**src/rtl/seven_seg_reader.sv**
```systemverilog
// Reads back a multiplexed active-low 7-segment bus: de-glitches each {digit, pattern}
// pair, decodes it to a hex nibble or dash, and hands out complete frames via valid/ready.
module seven_seg_reader #(
    parameter int DIGITS     = 4,
    parameter int STABLE_CYC = 4
) (
    input  logic                  iClk,
    input  logic                  iRst_n,
    input  logic [6:0]            iSeg,
    input  logic [DIGITS-1:0]     iDig,
    output logic [4*DIGITS-1:0]   oNums,
    output logic [DIGITS-1:0]     oDash,
    output logic                  oValid,
    input  logic                  iReady,
    output logic [7:0]            oErrCnt
);

    localparam int SW = DIGITS + 7;
    localparam int CW = $clog2(STABLE_CYC + 1);
    localparam logic [CW-1:0] CNT_MAX  = CW'(STABLE_CYC);
    localparam logic [CW-1:0] CNT_FIRE = CW'(STABLE_CYC - 1);
    localparam logic [0:0] ST_COLLECT = 1'b0;
    localparam logic [0:0] ST_HOLD    = 1'b1;

    // Returns {valid, dash, nibble}; dash reads as nibble 0.
    function automatic logic [5:0] seg_decode(input logic [6:0] seg);
        logic [5:0] r;
        case (seg)
            7'h40:   r = {2'b10, 4'h0};
            7'h79:   r = {2'b10, 4'h1};
            7'h24:   r = {2'b10, 4'h2};
            7'h30:   r = {2'b10, 4'h3};
            7'h19:   r = {2'b10, 4'h4};
            7'h12:   r = {2'b10, 4'h5};
            7'h02:   r = {2'b10, 4'h6};
            7'h78:   r = {2'b10, 4'h7};
            7'h00:   r = {2'b10, 4'h8};
            7'h10:   r = {2'b10, 4'h9};
            7'h08:   r = {2'b10, 4'hA};
            7'h03:   r = {2'b10, 4'hB};
            7'h46:   r = {2'b10, 4'hC};
            7'h21:   r = {2'b10, 4'hD};
            7'h06:   r = {2'b10, 4'hE};
            7'h0E:   r = {2'b10, 4'hF};
            7'h3F:   r = {2'b11, 4'h0};
            default: r = {2'b00, 4'h0};
        endcase
        return r;
    endfunction

    function automatic logic is_onehot(input logic [DIGITS-1:0] d);
        return (d != '0) && ((d & (d - DIGITS'(1))) == '0);
    endfunction

    logic [SW-1:0]          samp_q, samp_d;
    logic [CW-1:0]          cnt_q, cnt_d;
    logic [4*DIGITS-1:0]    slot_q, slot_d;
    logic [DIGITS-1:0]      slot_dash_q, slot_dash_d;
    logic [DIGITS-1:0]      seen_q, seen_d;
    logic [4*DIGITS-1:0]    nums_q, nums_d;
    logic [DIGITS-1:0]      dash_q, dash_d;
    logic                   valid_q, valid_d;
    logic [7:0]             err_q, err_d;
    logic [0:0]             state_q, state_d;

    logic [SW-1:0]          in_s;
    logic                   match_s;
    logic                   event_s;
    logic [5:0]             dec_s;
    logic                   capture_s;
    logic                   error_s;
    logic [DIGITS-1:0]      cap_mask_s;

    assign in_s    = {iDig, iSeg};
    assign match_s = (in_s == samp_q);
    assign dec_s   = seg_decode(iSeg);

    // Stability filter: track the last sample and how long it has been held.
    always_comb begin
        samp_d  = samp_q;
        cnt_d   = cnt_q;
        event_s = 1'b0;
        if (!match_s) begin
            samp_d = in_s;
            cnt_d  = CW'(1);
        end else if (cnt_q != CNT_MAX) begin
            cnt_d = cnt_q + CW'(1);
        end else begin
            cnt_d = cnt_q;
        end
        if (STABLE_CYC == 1) begin
            event_s = 1'b1;
        end else begin
            event_s = match_s && (cnt_q == CNT_FIRE);
        end
    end

    // Classify stable events and update working slots and error count.
    always_comb begin
        capture_s   = event_s && is_onehot(iDig) && dec_s[5];
        error_s     = event_s && (iDig != '0) && !(is_onehot(iDig) && dec_s[5]);
        cap_mask_s  = capture_s ? iDig : '0;
        slot_d      = slot_q;
        slot_dash_d = slot_dash_q;
        for (int i = 0; i < DIGITS; i++) begin
            if (cap_mask_s[i]) begin
                slot_d[4*i +: 4] = dec_s[3:0];
                slot_dash_d[i]   = dec_s[4];
            end else begin
                slot_d[4*i +: 4] = slot_q[4*i +: 4];
                slot_dash_d[i]   = slot_dash_q[i];
            end
        end
        if (error_s && (err_q != 8'hFF)) begin
            err_d = err_q + 8'd1;
        end else begin
            err_d = err_q;
        end
    end

    // Frame FSM: collect all digits, then hold the frame until it is accepted.
    always_comb begin
        state_d = state_q;
        nums_d  = nums_q;
        dash_d  = dash_q;
        valid_d = valid_q;
        seen_d  = seen_q | cap_mask_s;
        case (state_q)
            ST_COLLECT: begin
                if (seen_q == {DIGITS{1'b1}}) begin
                    nums_d  = slot_q;
                    dash_d  = slot_dash_q;
                    valid_d = 1'b1;
                    seen_d  = cap_mask_s;
                    state_d = ST_HOLD;
                end else begin
                    state_d = ST_COLLECT;
                end
            end
            ST_HOLD: begin
                if (iReady) begin
                    valid_d = 1'b0;
                    state_d = ST_COLLECT;
                end else begin
                    state_d = ST_HOLD;
                end
            end
            default: begin
                valid_d = 1'b0;
                state_d = ST_COLLECT;
            end
        endcase
    end

    // State registers.
    always_ff @(posedge iClk or negedge iRst_n) begin
        if (!iRst_n) begin
            samp_q      <= '0;
            cnt_q       <= '0;
            slot_q      <= '0;
            slot_dash_q <= '0;
            seen_q      <= '0;
            nums_q      <= '0;
            dash_q      <= '0;
            valid_q     <= 1'b0;
            err_q       <= 8'd0;
            state_q     <= ST_COLLECT;
        end else begin
            samp_q      <= samp_d;
            cnt_q       <= cnt_d;
            slot_q      <= slot_d;
            slot_dash_q <= slot_dash_d;
            seen_q      <= seen_d;
            nums_q      <= nums_d;
            dash_q      <= dash_d;
            valid_q     <= valid_d;
            err_q       <= err_d;
            state_q     <= state_d;
        end
    end

    assign oNums   = nums_q;
    assign oDash   = dash_q;
    assign oValid  = valid_q;
    assign oErrCnt = err_q;

endmodule

```
**config.mk**
```make
export PLATFORM = ihp-sg13g2
export DESIGN_NAME = seven_seg_reader
export DESIGN_NICKNAME = d
export VERILOG_FILES = /design/src/rtl/seven_seg_reader.sv
export SDC_FILE = /design/constraint.sdc
export NUM_CORES = 1
export LEC_CHECK = 0
export ABC_CLOCK_PERIOD_IN_PS = 1500
export BUFFER_PORTS_ARGS = -buffer_cell sg13g2_buf_4
export CAP_MARGIN = 5
export CELL_PAD_IN_SITES_DETAIL_PLACEMENT = 1
export CELL_PAD_IN_SITES_GLOBAL_PLACEMENT = 2
export CORE_MARGIN = 24
export CORE_UTILIZATION = 41
export DETAILED_ROUTE_END_ITERATION = 6
export GPL_TIMING_DRIVEN = 0
export PLACE_DENSITY_LB_ADDON = 0.05
export SYNTH_ARGS = -nofsm -noshare
export SYNTH_HDL_FRONTEND = slang
export SYNTH_SLANG_ARGS = --single-unit
```
**constraint.sdc**
```tcl
create_clock -name iClk -period 1.5 [get_ports iClk]
set_input_delay 0.15 -clock iClk [delete_from_list [all_inputs] [get_ports iClk]]
set_output_delay 0.15 -clock iClk [all_outputs]
set_load 0.03 [all_outputs]
```
**ihp-sg13g2_excerpts/config.mk**
```make
# Some lines of ihp-sg13g2/config.mk
# A value set with ?= is a default, which the design's own settings replace.
export DONT_USE_CELLS += \
sg13g2_lgcp_1 \
sg13g2_sighold \
sg13g2_slgcp_1 \
sg13g2_dfrbp_2
export IO_PLACER_V ?= Metal2
export IO_PLACER_H ?= Metal3
export MIN_ROUTING_LAYER    ?= Metal2
export MAX_ROUTING_LAYER    ?= Metal5
```
**ihp-sg13g2_excerpts/tech.lef**
```lef
# Some lines of ihp-sg13g2/lef/sg13g2_tech.lef
LAYER Metal2
  TYPE ROUTING ;
  DIRECTION VERTICAL ;
  PITCH 0.48 ;
  WIDTH 0.20 ;
END Metal2
LAYER Metal3
  TYPE ROUTING ;
  DIRECTION HORIZONTAL ;
  PITCH 0.42 ;
  WIDTH 0.20 ;
END Metal3
LAYER Metal4
  TYPE ROUTING ;
  DIRECTION VERTICAL ;
  PITCH 0.48 ;
  WIDTH 0.20 ;
END Metal4
LAYER Metal5
  TYPE ROUTING ;
  DIRECTION HORIZONTAL ;
  PITCH 0.42 ;
  WIDTH 0.20 ;
END Metal5
# Some lines of ihp-sg13g2/lef/sg13g2_stdcell.lef
SITE CoreSite
  CLASS CORE ;
  SIZE 0.48 BY 3.78 ;
END CoreSite
```
**ihp-sg13g2_excerpts/setRC.tcl**
```tcl
# Some lines of ihp-sg13g2/setRC.tcl
# Resistance in kohm and capacitance in pF, per um of wire. Final timing uses extracted values instead.
set_layer_rc -layer Metal2 -resistance 2.53519E-03 -capacitance 1.69121E-04
set_layer_rc -layer Metal3 -resistance 1.54329E-03 -capacitance 1.82832E-04
set_layer_rc -layer Metal4 -resistance 6.31424E-04 -capacitance 1.66454E-04
set_layer_rc -layer Metal5 -resistance 6.84051E-04 -capacitance 8.57431E-05
set_wire_rc -signal -resistance 2.07259E-03 -capacitance 1.73072E-04
set_wire_rc -clock -resistance 2.48603E-03 -capacitance 1.44812E-04
```
**ihp-sg13g2_excerpts/cells.lib**
```liberty
/* Parts of the Liberty data used for synthesis and timing (excerpt, values as in the source).
   Cells: for some kinds of gate, the type with the most total area after synthesis (run 1). It also
   covers part of the worst setup path after synthesis (run 1). Delay tables are given for some arcs
   of that path, cut to the rows and columns near its slews and loads. Where several tables fit an
   arc's edges, the slowest sets its delay; tables that set no delay on this path are left out.
   Further tables are examples, with their first few index points only. Everything else is left out.
   */
/* ihp-sg13g2/lib/sg13g2_stdcell_typ_1p20V_25C.lib */
library (sg13g2_stdcell_typ_1p20V_25C) {
  delay_model : table_lookup;
  capacitive_load_unit (1,pf);
  leakage_power_unit : "1pW";
  time_unit : "1ns";
  voltage_unit : "1V";
  nom_temperature : 25;
  nom_voltage : 1.2;
  operating_conditions (sg13g2_stdcell_typ_1p20V_25C) {
    process : 1;
    temperature : 25;
    voltage : 1.2;
  }
  lu_table_template (TIMING_DELAY_7x7ds1) {
    variable_1 : input_net_transition;
    variable_2 : total_output_net_capacitance;
  }
  power_lut_template (passive_POWER_7x1ds1) {
    variable_1 : input_transition_time;
  }
  cell (sg13g2_a221oi_1) {
    area : 14.5152;
    pin (Y) {
      direction : "output";
      function : "!((A1*A2)+(B1*B2)+C1)";
      timing () {
        related_pin : "A1";
        timing_sense : negative_unate;
        timing_type : combinational;
        when : "(A2 * B1 * !B2 * !C1)";
        cell_rise (TIMING_DELAY_7x7ds1) {
          index_1 ("0.0186, 0.0966");
          index_2 ("0.001, 0.0234");
          values ( \
            "0.10679, 0.30735", \
            "0.135137, 0.3378" \
          );
        }
      }
    }
    pin (A1) {
      direction : "input";
      capacitance : 0.00296655;
    }
    pin (A2) {
      direction : "input";
      capacitance : 0.00300247;
    }
    pin (B1) {
      direction : "input";
      capacitance : 0.00292453;
    }
    pin (B2) {
      direction : "input";
      capacitance : 0.00302059;
    }
    pin (C1) {
      direction : "input";
      capacitance : 0.0028559;
    }
  }
  cell (sg13g2_and2_2) {
    area : 10.8864;
    pin (X) {
      direction : "output";
      function : "(A*B)";
      timing () {
        related_pin : "B";
        timing_sense : positive_unate;
        timing_type : combinational;
        cell_fall (TIMING_DELAY_7x7ds1) {
          index_1 ("0.0186, 0.0966");
          index_2 ("0.001, 0.0468");
          values ( \
            "0.074497, 0.139171", \
            "0.114146, 0.179688" \
          );
        }
      }
    }
    pin (A) {
      direction : "input";
      capacitance : 0.00253864;
    }
    pin (B) {
      direction : "input";
      capacitance : 0.00255322;
    }
  }
  cell (sg13g2_dfrbpq_1) {
    area : 48.9888;
    cell_leakage_power : 510.516;
    pin (Q) {
      direction : "output";
      function : "IQ";
    }
    pin (CLK) {
      direction : "input";
      capacitance : 0.00276968;
      internal_power () {
        rise_power (passive_POWER_7x1ds1) {
          index_1 ("0.0186, 0.0966, 0.174");
          values ( \
            "0.0110468, 0.0106605, 0.0106869" \
          );
        }
      }
    }
    pin (D) {
      direction : "input";
      capacitance : 0.00141962;
    }
    pin (RESET_B) {
      direction : "input";
      capacitance : 0.00508666;
    }
    ff (IQ,IQN) {
      clear : "RESET_B'";
      clocked_on : "CLK";
      next_state : "D";
    }
  }
  cell (sg13g2_mux2_1) {
    area : 18.144;
    cell_leakage_power : 246.339;
    pin (X) {
      direction : "output";
      function : "(!S*A0)+(S*A1)";
      timing () {
        related_pin : "S";
        timing_sense : negative_unate;
        timing_type : combinational;
        when : "(A0 * !A1)";
        cell_fall (TIMING_DELAY_7x7ds1) {
          index_1 ("0.0966, 0.174");
          index_2 ("0.001, 0.0234");
          values ( \
            "0.171992, 0.237997", \
            "0.193266, 0.259153" \
          );
        }
      }
    }
    pin (A0) {
      direction : "input";
      capacitance : 0.00278055;
    }
    pin (A1) {
      direction : "input";
      capacitance : 0.00288461;
    }
    pin (S) {
      direction : "input";
      capacitance : 0.00505031;
    }
  }
  cell (sg13g2_nand2_1) {
    area : 7.2576;
    cell_leakage_power : 81.2456;
    pin (Y) {
      direction : "output";
      function : "!(A*B)";
    }
    pin (A) {
      direction : "input";
      capacitance : 0.00288593;
    }
    pin (B) {
      direction : "input";
      capacitance : 0.00297812;
    }
  }
  cell (sg13g2_nand3_1) {
    area : 9.072;
    pin (Y) {
      direction : "output";
      function : "!(A*B*C)";
      timing () {
        related_pin : "B";
        timing_sense : negative_unate;
        timing_type : combinational;
        cell_rise (TIMING_DELAY_7x7ds1) {
          index_1 ("0.0186, 0.0966");
          index_2 ("0.001, 0.0234");
          values ( \
            "0.0295372, 0.0930953", \
            "0.057047, 0.136423" \
          );
        }
      }
    }
    pin (A) {
      direction : "input";
      capacitance : 0.00287977;
    }
    pin (B) {
      direction : "input";
      capacitance : 0.00300949;
    }
    pin (C) {
      direction : "input";
      capacitance : 0.00297917;
    }
  }
  cell (sg13g2_o21ai_1) {
    area : 9.072;
    cell_leakage_power : 126.64;
    pin (Y) {
      direction : "output";
      function : "!((A1+A2)*B1)";
    }
    pin (A1) {
      direction : "input";
      capacitance : 0.00337155;
    }
    pin (A2) {
      direction : "input";
      capacitance : 0.0033406;
    }
    pin (B1) {
      direction : "input";
      capacitance : 0.00320963;
    }
  }
  cell (sg13g2_xnor2_1) {
    area : 14.5152;
    cell_leakage_power : 194.767;
    pin (Y) {
      direction : "output";
      function : "!(A^B)";
    }
    pin (A) {
      direction : "input";
      capacitance : 0.00562179;
    }
    pin (B) {
      direction : "input";
      capacitance : 0.00508831;
    }
  }
}
```
# Yosys cells after proc, flatten, opt, wreduce, memory -nomap -nowiden
# Index checks and enable logic that the tools add are counted.
[op_classes] add_sub_neg=3 n_eq_ne=24 n_mux=12 bitwise_logic=3 reduce_logical=14
[ops] op="case mux 6 bit (17 select lines)" n=1
[ops] op="equality test 7 x 6 -> 1 bit (second input constant)" n=4
[ops] op="equality test 7 bit (second input constant)" n=4
[ops] op="equality test 7 x 5 -> 1 bit (second input constant)" n=3
[ops] op="equality test 7 x 2 -> 1 bit (second input constant)" n=2
[ops] op="equality test 7 x 4 -> 1 bit (second input constant)" n=2
[ops] op="2-to-1 mux 4 bit" n=3
[ops] op="equality test 11 bit" n=1
[ops] op="adder 8 x 1 -> 8 bit (second input constant)" n=1
[ops] op="logical AND 1 bit" n=8
[ops] op="inequality test 8 bit (second input constant)" n=1
[ops] op="equality test 7 x 3 -> 1 bit (second input constant)" n=1
[ops] op="logical NOT 7 bit" n=1
[ops] op="2-to-1 mux 3 bit" n=2
[ops] op="AND 4 bit" n=1
[ops] op="equality test 4 bit (second input constant)" n=1
[ops] op="logical NOT 4 bit" n=1
[ops] op="2-to-1 mux 1 bit" n=4
[ops] op="inequality test 2 bit (second input constant)" n=2
[ops] op="bitwise OR 4 bit" n=1
[ops] op="case mux 1 bit (2 select lines)" n=2
[ops] op="AND reduction 2 bit" n=2
[ops] op="nonzero test 4 bit" n=1
[ops] op="subtractor 4 x 1 -> 4 bit (second input constant)" n=1
[ops] op="other kinds (6)" n=6
[totals] register_bits=68 input_bits=14 out_inout_bits=29 elab_cells=72

# Logic depth before layout (Yosys ltp)
# Gate-level depths: netlist (run 1).
[depth] ltp_word=10 depth_mapped=9 ltp_nobuf=7

# Worst setup path after synthesis (run 1)
# Ideal clock, no wire load.
[synth_path] path_type="input to register" startpoint="input iSeg[0]" endpoint="register err_q[5], in the netlist oErrCnt[5]" setup_time_ps=123 arrival_ps=1163 required_time_ps=1377 slack_ps=215 cell_stages=8 n_path_buf=1 path_cell_list="buf_16 > and2_2 > nand3_1 > nand3b_1 > a221oi_1 > a21oi_2 > nor4_2 > mux2_1"
[synth_between] elab_chain_cells=6 elab_cells_between_ends=25 cone_classes="eq/ne (17); mux (1); reduce/logical (7)"
[synth_rtl] element="start, declared" line_no="9" rtl="input logic [6:0] iSeg,"
[synth_rtl] element="equality test 7 x 6 -> 1 bit (tied with other cells)" line_no="28" rtl="case (seg)"
[synth_rtl] element="case mux 6 bit (17 select lines)" line_no="28"
[synth_rtl] element="logical AND 1 bit" line_no="101" rtl="error_s = event_s && (iDig != '0) && !(is_onehot(iDig) && dec_s[5]);"
[synth_rtl] element="logical NOT 1 bit" line_no="101"
[synth_rtl] element="logical AND 1 bit *" line_no="101"
[synth_rtl] element="logical AND 1 bit *" line_no="114" rtl="if (error_s && (err_q != 8'hFF)) begin"
[synth_rtl] element="end signal, assigned" line_no="177" rtl="err_q <= err_d;"
[synth_rtl] element="end, declared" line_no="63" rtl="logic [7:0] err_q, err_d;"
# Mark *: on every way between the ends. The rest lies on a longest branch, timed or not.
# A chain may end at the register's enable or synchronous reset.

# Worst setup path in the final report (run 1)
[layout_path] startpoint="input iDig[0]" endpoint="register slot_q[6]"
[layout_between] elab_chain_cells=7 elab_cells_between_ends=10 cone_classes="add/sub (1); eq/ne (1); mux (1); bitwise (1); reduce/logical (6)"
[layout_rtl] element="start, declared" line_no="10" rtl="input logic [DIGITS-1:0] iDig,"
[layout_rtl] element="subtractor 4 x 1 -> 4 bit" line_no="52" rtl="return (d != '0) && ((d & (d - DIGITS'(1))) == '0);"
[layout_rtl] element="AND 4 bit" line_no="52"
[layout_rtl] element="logical NOT 4 bit" line_no="52"
[layout_rtl] element="logical AND 1 bit" line_no="52"
[layout_rtl] element="logical AND 1 bit * (2 in a row)" line_no="100" rtl="capture_s = event_s && is_onehot(iDig) && dec_s[5];"
[layout_rtl] element="2-to-1 mux 4 bit *" line_no="102" rtl="cap_mask_s = capture_s ? iDig : '0;"
[layout_rtl] element="end signal, assigned" line_no="171" rtl="slot_q <= slot_d;"
[layout_rtl] element="end, declared" line_no="57" rtl="logic [4*DIGITS-1:0] slot_q, slot_d;"
# Marks and branches as above.

# Cells and area after synthesis (run 1), for the excerpt's cell types
[synth_cells_by_type] cell_type="dfrbpq_1" n=68 area_um2=3331.2
[synth_cells_by_type] cell_type="mux2_1" n=43 area_um2=780.2
[synth_cells_by_type] cell_type="xnor2_1" n=15 area_um2=217.7
[synth_cells_by_type] cell_type="o21ai_1" n=15 area_um2=136.1
[synth_cells_by_type] cell_type="nand2_1" n=14 area_um2=101.6
[synth_cells_by_type] cell_type="nand3_1" n=8 area_um2=72.6
[synth_cells_by_type] cell_type="a221oi_1" n=1 area_um2=14.5
[synth_cells_by_type] cell_type="and2_2" n=1 area_um2=10.9
[synth_cells_by_type] cell_type="types not in the excerpt (28)" n=115 area_um2=1213.8
[synth_cells_by_type] cell_type="all cells" n=280 area_um2=5878.6

# Cell delays on the worst setup path before layout (run 1)
# Ideal clock, no wire load.
[synth_path_start] path_type="input to register" port_arrival_ns=0.1500
[synth_arcs] cell_type="buf_16" pins="A to X" edges="fall to fall" in_slew_ns=0.0000 fanout=10 output_load_pF=0.0287 arc_delay_ns=0.0592 t_out_ns=0.2092
[synth_arcs] cell_type="and2_2" pins="B to X" edges="fall to fall" in_slew_ns=0.0207 fanout=3 output_load_pF=0.0087 arc_delay_ns=0.0865 t_out_ns=0.2957
[synth_arcs] cell_type="nand3_1" pins="B to Y" edges="fall to rise" in_slew_ns=0.0296 fanout=1 output_load_pF=0.0031 arc_delay_ns=0.0396 t_out_ns=0.3353
[synth_arcs] cell_type="nand3b_1" pins="C to Y" edges="rise to fall" in_slew_ns=0.0350 fanout=1 output_load_pF=0.0030 arc_delay_ns=0.0777 t_out_ns=0.4130
[synth_arcs] cell_type="a221oi_1" pins="A1 to Y" edges="fall to rise" in_slew_ns=0.0557 fanout=2 output_load_pF=0.0123 arc_delay_ns=0.2224 t_out_ns=0.6353
[synth_arcs] cell_type="a21oi_2" pins="A2 to Y" edges="rise to fall" in_slew_ns=0.2217 fanout=8 output_load_pF=0.0325 arc_delay_ns=0.1833 t_out_ns=0.8186
[synth_arcs] cell_type="nor4_2" pins="B to Y" edges="fall to rise" in_slew_ns=0.1319 fanout=1 output_load_pF=0.0051 arc_delay_ns=0.1642 t_out_ns=0.9828
[synth_arcs] cell_type="mux2_1" pins="S to X" edges="rise to fall" in_slew_ns=0.1207 fanout=1 output_load_pF=0.0014 arc_delay_ns=0.1799 t_out_ns=1.1627
[synth_path_end] arrival_ns=1.1627 required_time_ns=1.3773 slack_ns=0.2146

==> impl_results.md, run 1 <==
* Status: complete, but fails checks
* Failing checks: max-fanout violations
* Ratio of cells with drive above 1 in the final layout at a little over a fifth
* Worst hold slack at a little over 40 ps
* Io pins at 43
* CTS tree: built
* Setup crit end kind: register
* Final nets at approximately 390
* WL per Instance at roughly 28 um
* DP Wirelength at between 7000 and 8000 um
* Tap cells at 0
* Cells taking the most area after synthesis: dfrbpq_1 57%, mux2_1 13%, xnor2_1 3.7%
* Area grow syn2layout at 24.3%
* Clk Latency, worst-skew pair at about 330 ps
* Critical path fanouts, max at 6
* Fmax at 0.700 GHz
* P_leak at 441 nW
* Top delay family on crit path: simple AND/OR/NAND/NOR gates
* Gr ovfl total at 0
* Cells after synthesis at 280
* Drt total wl at approximately 11,000 um
* Worst path most repeated cell: buf_8
* CTS H-tree depth at 4
* Vias in the first global route at 2,519
* Hold path start: iSeg[2]
* WP depth at 10
* Starting density of the core at a little over two fifths
* CP Launch Type: primary input
* Num rows at 31
* Antenna Violating Nets Remaining at 0
* Final worst setup slack at slightly above 70 ps
* Clock Tree Buf Depth at 2
* DR WL Metal3 at about 5000 um
* Max-fanout violation count at 1
* DRC Markers at 0
* Fin. Hold Viols at 0
* Reg2reg setup slack at 130 ps
* CP cell instances: dlygate4sd3_1, buf_8, xnor2_1, nand4_1, nor3_2, nand2b_2, a21oi_2, and3_1, buf_8, mux2_1
* Vias at approximately 2,300
* Reg-to-Reg End: slot_q[6]
* DR vias/cell at between 5 and 6
* Drt pass-1 iters at 4
* Root Driver: buf_4
* R2R Path Start: samp_q[4]
* Placed cell count at approximately 340
* Max IR drop VDD at between 0.008 and 0.009 V
* GRT Overall Usage at under 10%
* Reg2Reg Depth at 8
* Clock Sinks at 68
* Hold Crit Class: in -> reg
* Rel. slew slack at about nine tenths
* Final GP Congestion at 0.489
* I/O Buffers at 42
* Metal2 wire length at 5640 um
* Top cells by instance count after synthesis: 68 x dfrbpq_1, 43 x mux2_1, 15 x o21ai_1, 15 x xnor2_1, 14 x nand2_1
* CTS Buf Count at 17
* Clk slew on worst S/H paths at 30 ps
* Cell with the biggest individual delay on the critical path: dlygate4sd3_1
* FF+latch count, synth at 68
* Crit path capture: slot_q[6]
* Post-synth net total at between 200 and 300
* Final Setup Violations at 0
* Post-synth top area cell: dfrbpq_1
* Final Util at 52.2%
* Synth unique cells at 36
* Min Tclk post-route at between 1000 and 1500 ps
* Max Cap Viol at 0
* Metal4 WL post-DR at ~93 um
* First-pass GRT wire length at between 15,000 and 20,000 um
* Syn Std Cell Area at 5880 um2
* Die Wd at 168 um
* Final Max Tran Viols at 0
* Primary FF master, synth: dfrbpq_1
* Worst Tran Pin Value at 300 ps
* Crit path launch: iDig[0]
* Detailed Route Iter0 Violations at approximately 140
* Required @ worst endpoint at 1710 ps
* Non-filler cells, final at slightly below 400
* Die Span Y at ~170 um
* Largest stage delay, worst path at 380 ps
* ANT cells at 0
* Part of the cycle the worst path needs at between 90% and 100%
* Crit path buf inv count at 3
* Critical Path AT at between 1500 and 2000 ps
* Largest net degree at the start of global routing at 17
* Die footprint at about 28,000 um2
* Antenna violations before repair at 0
* Worst Skew at approximately 6.6 ps
* Pre-CTS WS at -269 ps
* Area of the core at 14,000 um2
* CP Class: in -> reg
* Synth Warn # at 1
* Tot Pwr at roughly 4 mW
* Pwr dens at approximately 540 nW/um2
* Synthesized area per cell at between 20 and 25 um2
* FILL cells at 875
* Post-synthesis sequential area ratio at between 50% and 60%
* Count leader, synth: dfrbpq_1
* Share of the synthesized area in the top cell type at 56.7%
## worst min-delay path by stage
stage,depth (start not counted),end,slack [ps]
6_report,3,samp_q[2],40
5_1_grt,3,samp_q[2],20
4_1_cts,3,samp_q[6],30
3_5_place_dp,1,oErrCnt[3],290
3_3_place_gp,1,oErrCnt[3],280
2_1_floorplan,1,state_q,220
## metrics by stage
| stage | cell area, um2 | setup TNS (ps) |
|---|---|---|
| 6_report | 7310 | 0 |
| 5_1_grt | 7310 | -5.23 |
| 4_1_cts | 7180 | 0 |
| 3_5_place_dp | 6640 | -6770 |
| 3_3_place_gp | 6490 | -376 |
| 2_1_floorplan | 5880 | 0 |
## logic make-up (layout without fill, tap and decap cells)
logic type      count (synthesis)  count (layout)  synth area share (%)
flops                          68              68                  56.7
buf+inv                        36             145                  6.45
compound gates                 27              27                  4.75
xor+xnor                       20              20                  4.94
simple gates                   86              86                  13.9
mux                            43              43                  13.3
## cell usage in the layout (no fill, tap or decap), drive strengths merged
| cell type | count |
|---|---|
| buf | 116 |
| dfrbpq | 68 |
| mux2 | 43 |
| inv | 23 |
| o21ai | 15 |
| xnor2 | 15 |
| nand2 | 15 |
| nor2 | 14 |
| nor3 | 10 |
| nand4 | 9 |
| nand3 | 8 |
| nor2b | 6 |
| and2 | 6 |
| or2 | 6 |
| xor2 | 5 |
| dlygate4sd3 | 5 |
| nand2b | 5 |
| a21oi | 5 |
| a21o | 4 |
| nor4 | 3 |
| nand3b | 2 |
| a22oi | 2 |
| and3 | 2 |
| a221oi | 1 |
| dlygate4sd2 | 1 |
## sequential cells by signal (all words and copies together) (netlist names)
| register | flops |
|---|---|
| cnt_q | 3 |
| oDash | 4 |
| oErrCnt | 8 |
| oNums | 16 |
| oValid | 1 |
| samp_q | 11 |
| seen_q | 4 |
| slot_dash_q | 4 |
| slot_q | 16 |
| state_q | 1 |
## tightest hold or removal path: cells and delay by family
family	cells	cell delay [ps]
buf+inv	3	190
## area by class of cell
class,count,area (um2),area share (%)
Sequential cell,68,3330,45.6
Multi-Input combinational cell,176,2170,29.7
Timing Repair Buffer,80,947,13.0
Clock buffer,17,392,5.36
Buffer,25,343,4.69
Clock inverter,12,65.3,0.894
Inverter,11,59.9,0.819
## report_power, final
group / total, mW / internal [mW] / switching (mW)
sequential: 2.43 / 2.43 / 0.00351
combinational: 0.183 / 0.0854 / 0.0971
clock: 1.36 / 0.827 / 0.536
total: 3.98 / 3.34 / 0.636
## timing repair
action                                  in CTS  in global routing
gates resized for setup                      0                  4
hold buffers                                 5                  0
setup buffers                                0                 12
endpoints found under the setup margin       0                 23
hold endpoints to repair                     5                  0
## per-layer routing
metal	GRT usage [%]	share of wire [%]
Metal5	0	0.047
Metal2	13.3	52
Metal3	9.07	47
Metal4	0	0.87
(Power assumes the default switching activity.)
==> run 2: changes to the inputs <==
Settings changed: ABC_CLOCK_PERIOD_IN_PS 1500 to 1300, CORE_UTILIZATION 41 to 37, HOLD_SLACK_MARGIN from default to 0.05.
Clock period 1.5 ns to 1.3 ns, I/O delays scaled along.
==> impl_results.md, run 2 (same netlist as run 1, synthesis figures left out) <==
* CTS tree: built
* Critical Path AT at 1560 ps (-80 ps)
* Pwr dens at 627 nW/um2 (+15%)
* Failing checks: max-fanout violations, negative setup slack
* Antenna Violating Nets Remaining at 0 (unchanged)
* Fmax at between 0.7 and 0.8 GHz
* Die Span Y at 174 um (+3.8%)
* Fin. Hold Viols at 0 (unchanged)
* DP Wirelength at 8150 um (+3.3%)
* CTS H-tree depth at 4 (unchanged)
* Final Util at 48.1% (-4.0 points)
* Max IR drop VDD at 0.0104 V (+26%)
* Starting density of the core at 38.6% (-3.3 points)
* Most common cell after layout, fill and taps aside: dfrbpq_1
* P_leak at 514 nW (+17%)
* Post-route design area at 7320 um2 (+0.20%)
* Drt total wl at 10,900 um (+1.9%)
* Min Tclk post-route at 1350 ps
* Tap cells at 0 (unchanged)
* Setup crit end kind: register
* Non-filler cells, final at 386 (-0.77%)
* I/O Buffers at 42 (unchanged)
* ANT cells at 0 (unchanged)
* Required @ worst endpoint at 1510 ps (-200 ps)
* Root Driver: buf_4
* DR vias/cell at 5.82 (-1.7%)
* Area grow syn2layout at 24.5%
* Max Cap Viol at 0 (unchanged)
* Tot Pwr at 4.59 mW (+15%)
* Rel. slew slack at 86.6% (-1.5 points)
* Reg2reg setup slack at -30 ps (-160 ps)
* Vias at 2,245 (-2.5%)
* Vias in the first global route at 2,537 (+0.71%)
* Final Max Tran Viols at 0 (unchanged)
* Crit path buf inv count at 5 (+2)
* Clock Sinks at 68 (unchanged)
* Reg-to-Reg End: oErrCnt[5]
* Worst Tran Pin Value at 336 ps (+36.7 ps)
* Cell with the biggest individual delay on the critical path: buf_1
* Io pins at 43 (unchanged)
* Clk Latency, worst-skew pair at 330 ps (about the same)
* Crit path launch: iSeg[3]
* Worst-case hold path end point: seen_q[3]
* Placed cell count at 343 (unchanged)
* Hold path start: iDig[3]
* Hold Crit Class: in -> reg
* Final nets at 390 (-0.76%)
* Drt pass-1 iters at 4 (unchanged)
* Post-DP Area at 6640 um2 (unchanged)
* Gr ovfl total at 0 (unchanged)
* Largest net degree at the start of global routing at 17 (unchanged)
* RSZ-0062 raised after global routing: yes
* Top delay family on crit path: buffers and inverters
* Die Wd at 174 um (+3.8%)
* Final GP Congestion at 0.498 (+1.7%)
* Clock Tree Buf Depth at 2 (unchanged)
* Ratio of cells with drive above 1 in the final layout at 23.1% (+1.7 points)
* First-pass GRT wire length at 17,700 um (+3.3%)
* Largest stage delay, worst path at 190 ps (-190 ps)
* Critical path fanouts, max at 8 (+2)
* Die footprint at 30,300 um2 (+7.7%)
* Max-fanout violation count at 1 (unchanged)
* GRT Overall Usage at 5.20% (-0.27 points)
* Antenna violations before repair at 0 (unchanged)
* Num rows at 32 (+3.2%)
* CP cell instances: buf_4, buf_8, buf_1, nor2_1, a22oi_1, o21ai_1, a221oi_1, buf_2, a21oi_2, buf_4, nor4_2, xor2_1
* Worst Skew at 7.77 ps (+1.20 ps)
* Part of the cycle the worst path needs at 104%
* Pre-CTS WS at -451 ps (-182 ps)
* Detailed Route Iter0 Violations at 143 (+2.9%)
* Final worst setup slack at -48.9 ps (-121 ps)
* CTS Buf Count at 17 (unchanged)
* CP Launch Type: primary input
* Clk slew on worst S/H paths at 30 ps (about the same)
* Hold depth at 4 (+1)
* Most frequent cells in the layout: 68 x dfrbpq_1, 47 x buf_4, 43 x mux2_1
* R2R Path Start: samp_q[1]
* Reg2Reg Depth at 8 (unchanged)
* Area of the core at 15,200 um2 (+8.6%)
* CP Class: in -> reg
* Worst path most repeated cell: buf_4
* Final Setup Violations at 14 (+14)
* WL per Instance at 28.4 um (+2.7%)
* Status: complete, but fails checks
* DRC Markers at 0 (unchanged)
* FILL cells at 981 (+12%)
run 2: cell count changes in the layout (fill, tap and decap cells not counted), sizes merged:
cell and delta:
buf -5, dlygate4sd3 +2
run 2: how the worst max path moves through the flow:
stage	end	slack (ps)	depth (start not counted)
detailed placement	slot_q[7]	-450	11
global placement	oErrCnt[5]	-240	9
CTS	oErrCnt[4]	-70	8
finish	oErrCnt[3]	-50	12
global route	oErrCnt[6]	-160	8
floorplan	oErrCnt[5]	30	8
run 2: timing repair:
action	in CTS	in global routing
pin swaps	10	1
hold buffers	7	0
resized for setup	5	4
setup endpoints to repair	31	45
setup buffers	6	1
endpoints found under the hold margin	8	0
run 2: area by class of cell:
| cell class | instances | area (um2) | area share, % |
|---|---|---|---|
| clock buffers | 17 | 392 | 5.35 |
| multi-input cells | 176 | 2180 | 29.8 |
| clock inverters | 12 | 65.3 | 0.892 |
| inverters | 11 | 59.9 | 0.818 |
| plain buffers | 25 | 348 | 4.76 |
| repair buffers | 77 | 940 | 12.8 |
| flip-flops and latches | 68 | 3330 | 45.5 |
run 2: where the power goes:
part           internal [mW]  switching, mW
registers               2.80        0.00398
logic                  0.101          0.115
clock network          0.954          0.609
run 2: metrics by stage:
stage / TNS, ps / hold slack (ps)
finish: -457 / 130
CTS: -790 / 128
global route: -3560 / 125
floorplan: 0 / 204
detailed placement: -12850 / 286
global placement: -5660 / 282
run 2: layer usage:
layer	vias to the layer above	GRT usage [%]	routed length (um)
Metal1	1205	-	-
Metal2	1024	12.5	5790
Metal3	16	8.71	5070
Metal4	0	0.0436	82
Metal5	-	0	0
run 2: worst reg2reg max path, delay by kind of cell (launching register included):
kind,cells,stage delay [ps]
XOR/XNOR,1,120
buffers and inverters,2,220
flip-flops,1,180
multiplexers,1,190
AND/OR/NAND/NOR,4,520
==> run 3: changes to the inputs <==
Settings changed: SLEW_MARGIN from default to 20, TNS_END_PERCENT from default to 10.
==> impl_results.md, run 3 (same netlist as run 1, synthesis figures left out) <==
* Hold Crit Class: in -> reg
* DP Wirelength at 8150 um (unchanged)
* Fmax at 0.739 GHz (-0.31%)
* Die Span Y at 174 um (unchanged)
* GR Util Metal4 at 0.0436% (unchanged)
* Critical Path AT at 1560 ps (about the same)
* Post-route design area at 7290 um2 (-0.42%)
* Max Cap Viol at 0 (unchanged)
* Grt Metal3 use at 8.69% (-0.023 points)
* Drt pass-1 iters at 4 (unchanged)
* Final Util at 47.9% (-0.20 points)
* Vias in the first global route at 2,524 (-0.51%)
* Die Wd at 174 um (unchanged)
* Drt total wl at 10,900 um (-0.58%)
* Clk slew on worst S/H paths at 30 ps (about the same)
* Non-filler cells, final at 382 (-1.0%)
* Most common cell after layout, fill and taps aside: dfrbpq_1
* Critical path fanouts, max at 6 (-2)
* CP Class: reg -> reg
* Root Driver: buf_4
* CTS tree: built
* Detailed Route Iter0 Violations at 132 (-7.7%)
* Grt peak-use layer: Metal2
* Area grow syn2layout at 24.0%
* Reg2Reg Depth at 8 (unchanged)
* Die footprint at 30,300 um2 (unchanged)
* Worst Skew at 7.82 ps (+0.0487 ps)
* Clk Latency, worst-skew pair at 330 ps (about the same)
* Clock Tree Buf Depth at 2 (unchanged)
* CP Launch Type: register
* Part of the cycle the worst path needs at 104% (+0.32 points)
* Largest net degree at the start of global routing at 17 (unchanged)
* Reg-to-Reg End: slot_q[7]
* Post-DP Area at 6640 um2 (unchanged)
* Sw power at 0.730 mW (+0.16%)
* Crit path capture: slot_q[7]
* CTS H-tree depth at 4 (unchanged)
* Gr ovfl total at 0 (unchanged)
* Sw Ratio at 15.9% (+0.020 points)
* Clock network power share at 34.1% (about the same)
* Antenna Violating Nets Remaining at 0 (unchanged)
* Max-fanout violation count at 1 (unchanged)
* Final Setup Violations at 15 (+1)
* Crit path launch: samp_q[1]
* GRT Metal2 Usage at 12.4% (-0.073 points)
* Antenna violations before repair at 0 (unchanged)
* P_leak at 515 nW (+0.33%)
* Final nets at 386 (-1.0%)
* Num rows at 32 (unchanged)
* Final Max Tran Viols at 0 (unchanged)
* GRT Overall Usage at 5.18% (-0.022 points)
* Combinational power share at 4.7% (about the same)
* Flop pwr share at 61.2% (about the same)
* Rel. slew slack at 86.6% (about the same)
* Vias at 2,252 (+0.31%)
* Failing checks: max-fanout violations, negative setup slack
* Area of the core at 15,200 um2 (unchanged)
* Starting density of the core at 38.6% (unchanged)
* I/O Buffers at 42 (unchanged)
* Worst hold slack at 121 ps (-8.83 ps)
* Final GP Congestion at 0.498 (unchanged)
* Ratio of cells with drive above 1 in the final layout at 23.8% (+0.76 points)
* Placed cell count at 343 (unchanged)
* Int Pwr at 3.86 mW (about the same)
* Clock Sinks at 68 (unchanged)
* CTS Buf Count at 17 (unchanged)
* Final worst setup slack at -53.1 ps (-4.18 ps)
* ANT cells at 0 (unchanged)
* Max IR drop VDD at 0.0104 V (+0.15%)
* Tap cells at 0 (unchanged)
* DRC Markers at 0 (unchanged)
* DR vias/cell at 5.90 (+1.4%)
* WL per Instance at 28.5 um (+0.47%)
* First-pass GRT wire length at 17,600 um (-0.52%)
* Required @ worst endpoint at 1510 ps (about the same)
* Worst Tran Pin Value at 337 ps (+0.569 ps)
* Fin. Hold Viols at 0 (unchanged)
* Pwr dens at 630 nW/um2 (+0.45%)
* Status: complete, but fails checks
* Io pins at 43 (unchanged)
* Reg2reg setup slack at -50 ps (-20 ps)
* Min Tclk post-route at 1350 ps (+4.18 ps)
* Setup crit end kind: register
* Most frequent cells in the layout: 68 x dfrbpq_1, 47 x buf_4, 43 x mux2_1
* RSZ-0062 raised after global routing: yes
* R2R Path Start: samp_q[1]
* Tot Pwr at 4.59 mW (about the same)
==> run 3: cell types whose count changed in the layout (fill, tap and decap cells not counted), sizes merged <==
cell  delta
buf      -4
==> run 3: worst min path at each step <==
stage,from,endpoint,slack [ps],cells after the start
final,iDig[2],seen_q[2],120,4
after global routing,iDig[2],seen_q[2],110,4
after CTS,iDig[2],seen_q[2],120,4
after detailed placement,oErrCnt[3],oErrCnt[3],290,1
after global placement,iReady,state_q,280,2
after floorplan,iReady,state_q,200,1
==> run 3: timing repair <==
item / in CTS / in global routing
hold buffers: 7 / 0
resized for setup: 7 / 5
pin swaps: 9 / 2
hold endpoints to repair: 8 / 0
endpoints found under the setup margin: 31 / 45
setup buffers: 2 / 1
==> run 3: per-stage QoR <==
| step | setup TNS, ps | worst slack (ps) |
|---|---|---|
| 4_1_cts | -1070 | -82.4 |
| 6_report | -491 | -53.1 |
| 3_5_place_dp | -12850 | -451 |
| 3_3_place_gp | -5660 | -236 |
| 2_1_floorplan | 0 | 34.6 |
| 5_1_grt | -3490 | -176 |
==> run 3: layout make-up <==
cell class / instances / area (um2)
fillers: 981 / 7920
flip-flops and latches: 68 / 3330
multi-input cells: 176 / 2180
repair buffers: 73 / 916
clock buffers: 17 / 392
plain buffers: 25 / 348
clock inverters: 12 / 65.3
inverters: 11 / 59.9
==> run 3: power groups by stage <==
stage | registers (mW) | logic [mW] | clock network, mW
CTS | 2.81 | 0.217 | 1.60
finish | 2.81 | 0.216 | 1.57
floorplan | 2.84 | 0.0998 | 0
global route | 2.81 | 0.238 | 1.70
global placement | 2.84 | 0.185 | 0
detailed placement | 2.84 | 0.201 | 0
==> run 3: layer usage <==
layer   share of wire [%]  up-vias  wire (um)
Metal1                  -     1197          -
Metal2                 53     1036       5760
Metal3                 46       19       5060
Metal4               0.60        0         65
Metal5                  0        -          0
==> run 3: critical path, stage by stage (launching register included) <==
cell and delay (ps):
dfrbpq_1 180, xnor2_1 120, nand4_1 150, nor3_2 190, nand2b_2 80, a21oi_2 100, and3_1 160, buf_8 90
mux2_1 150
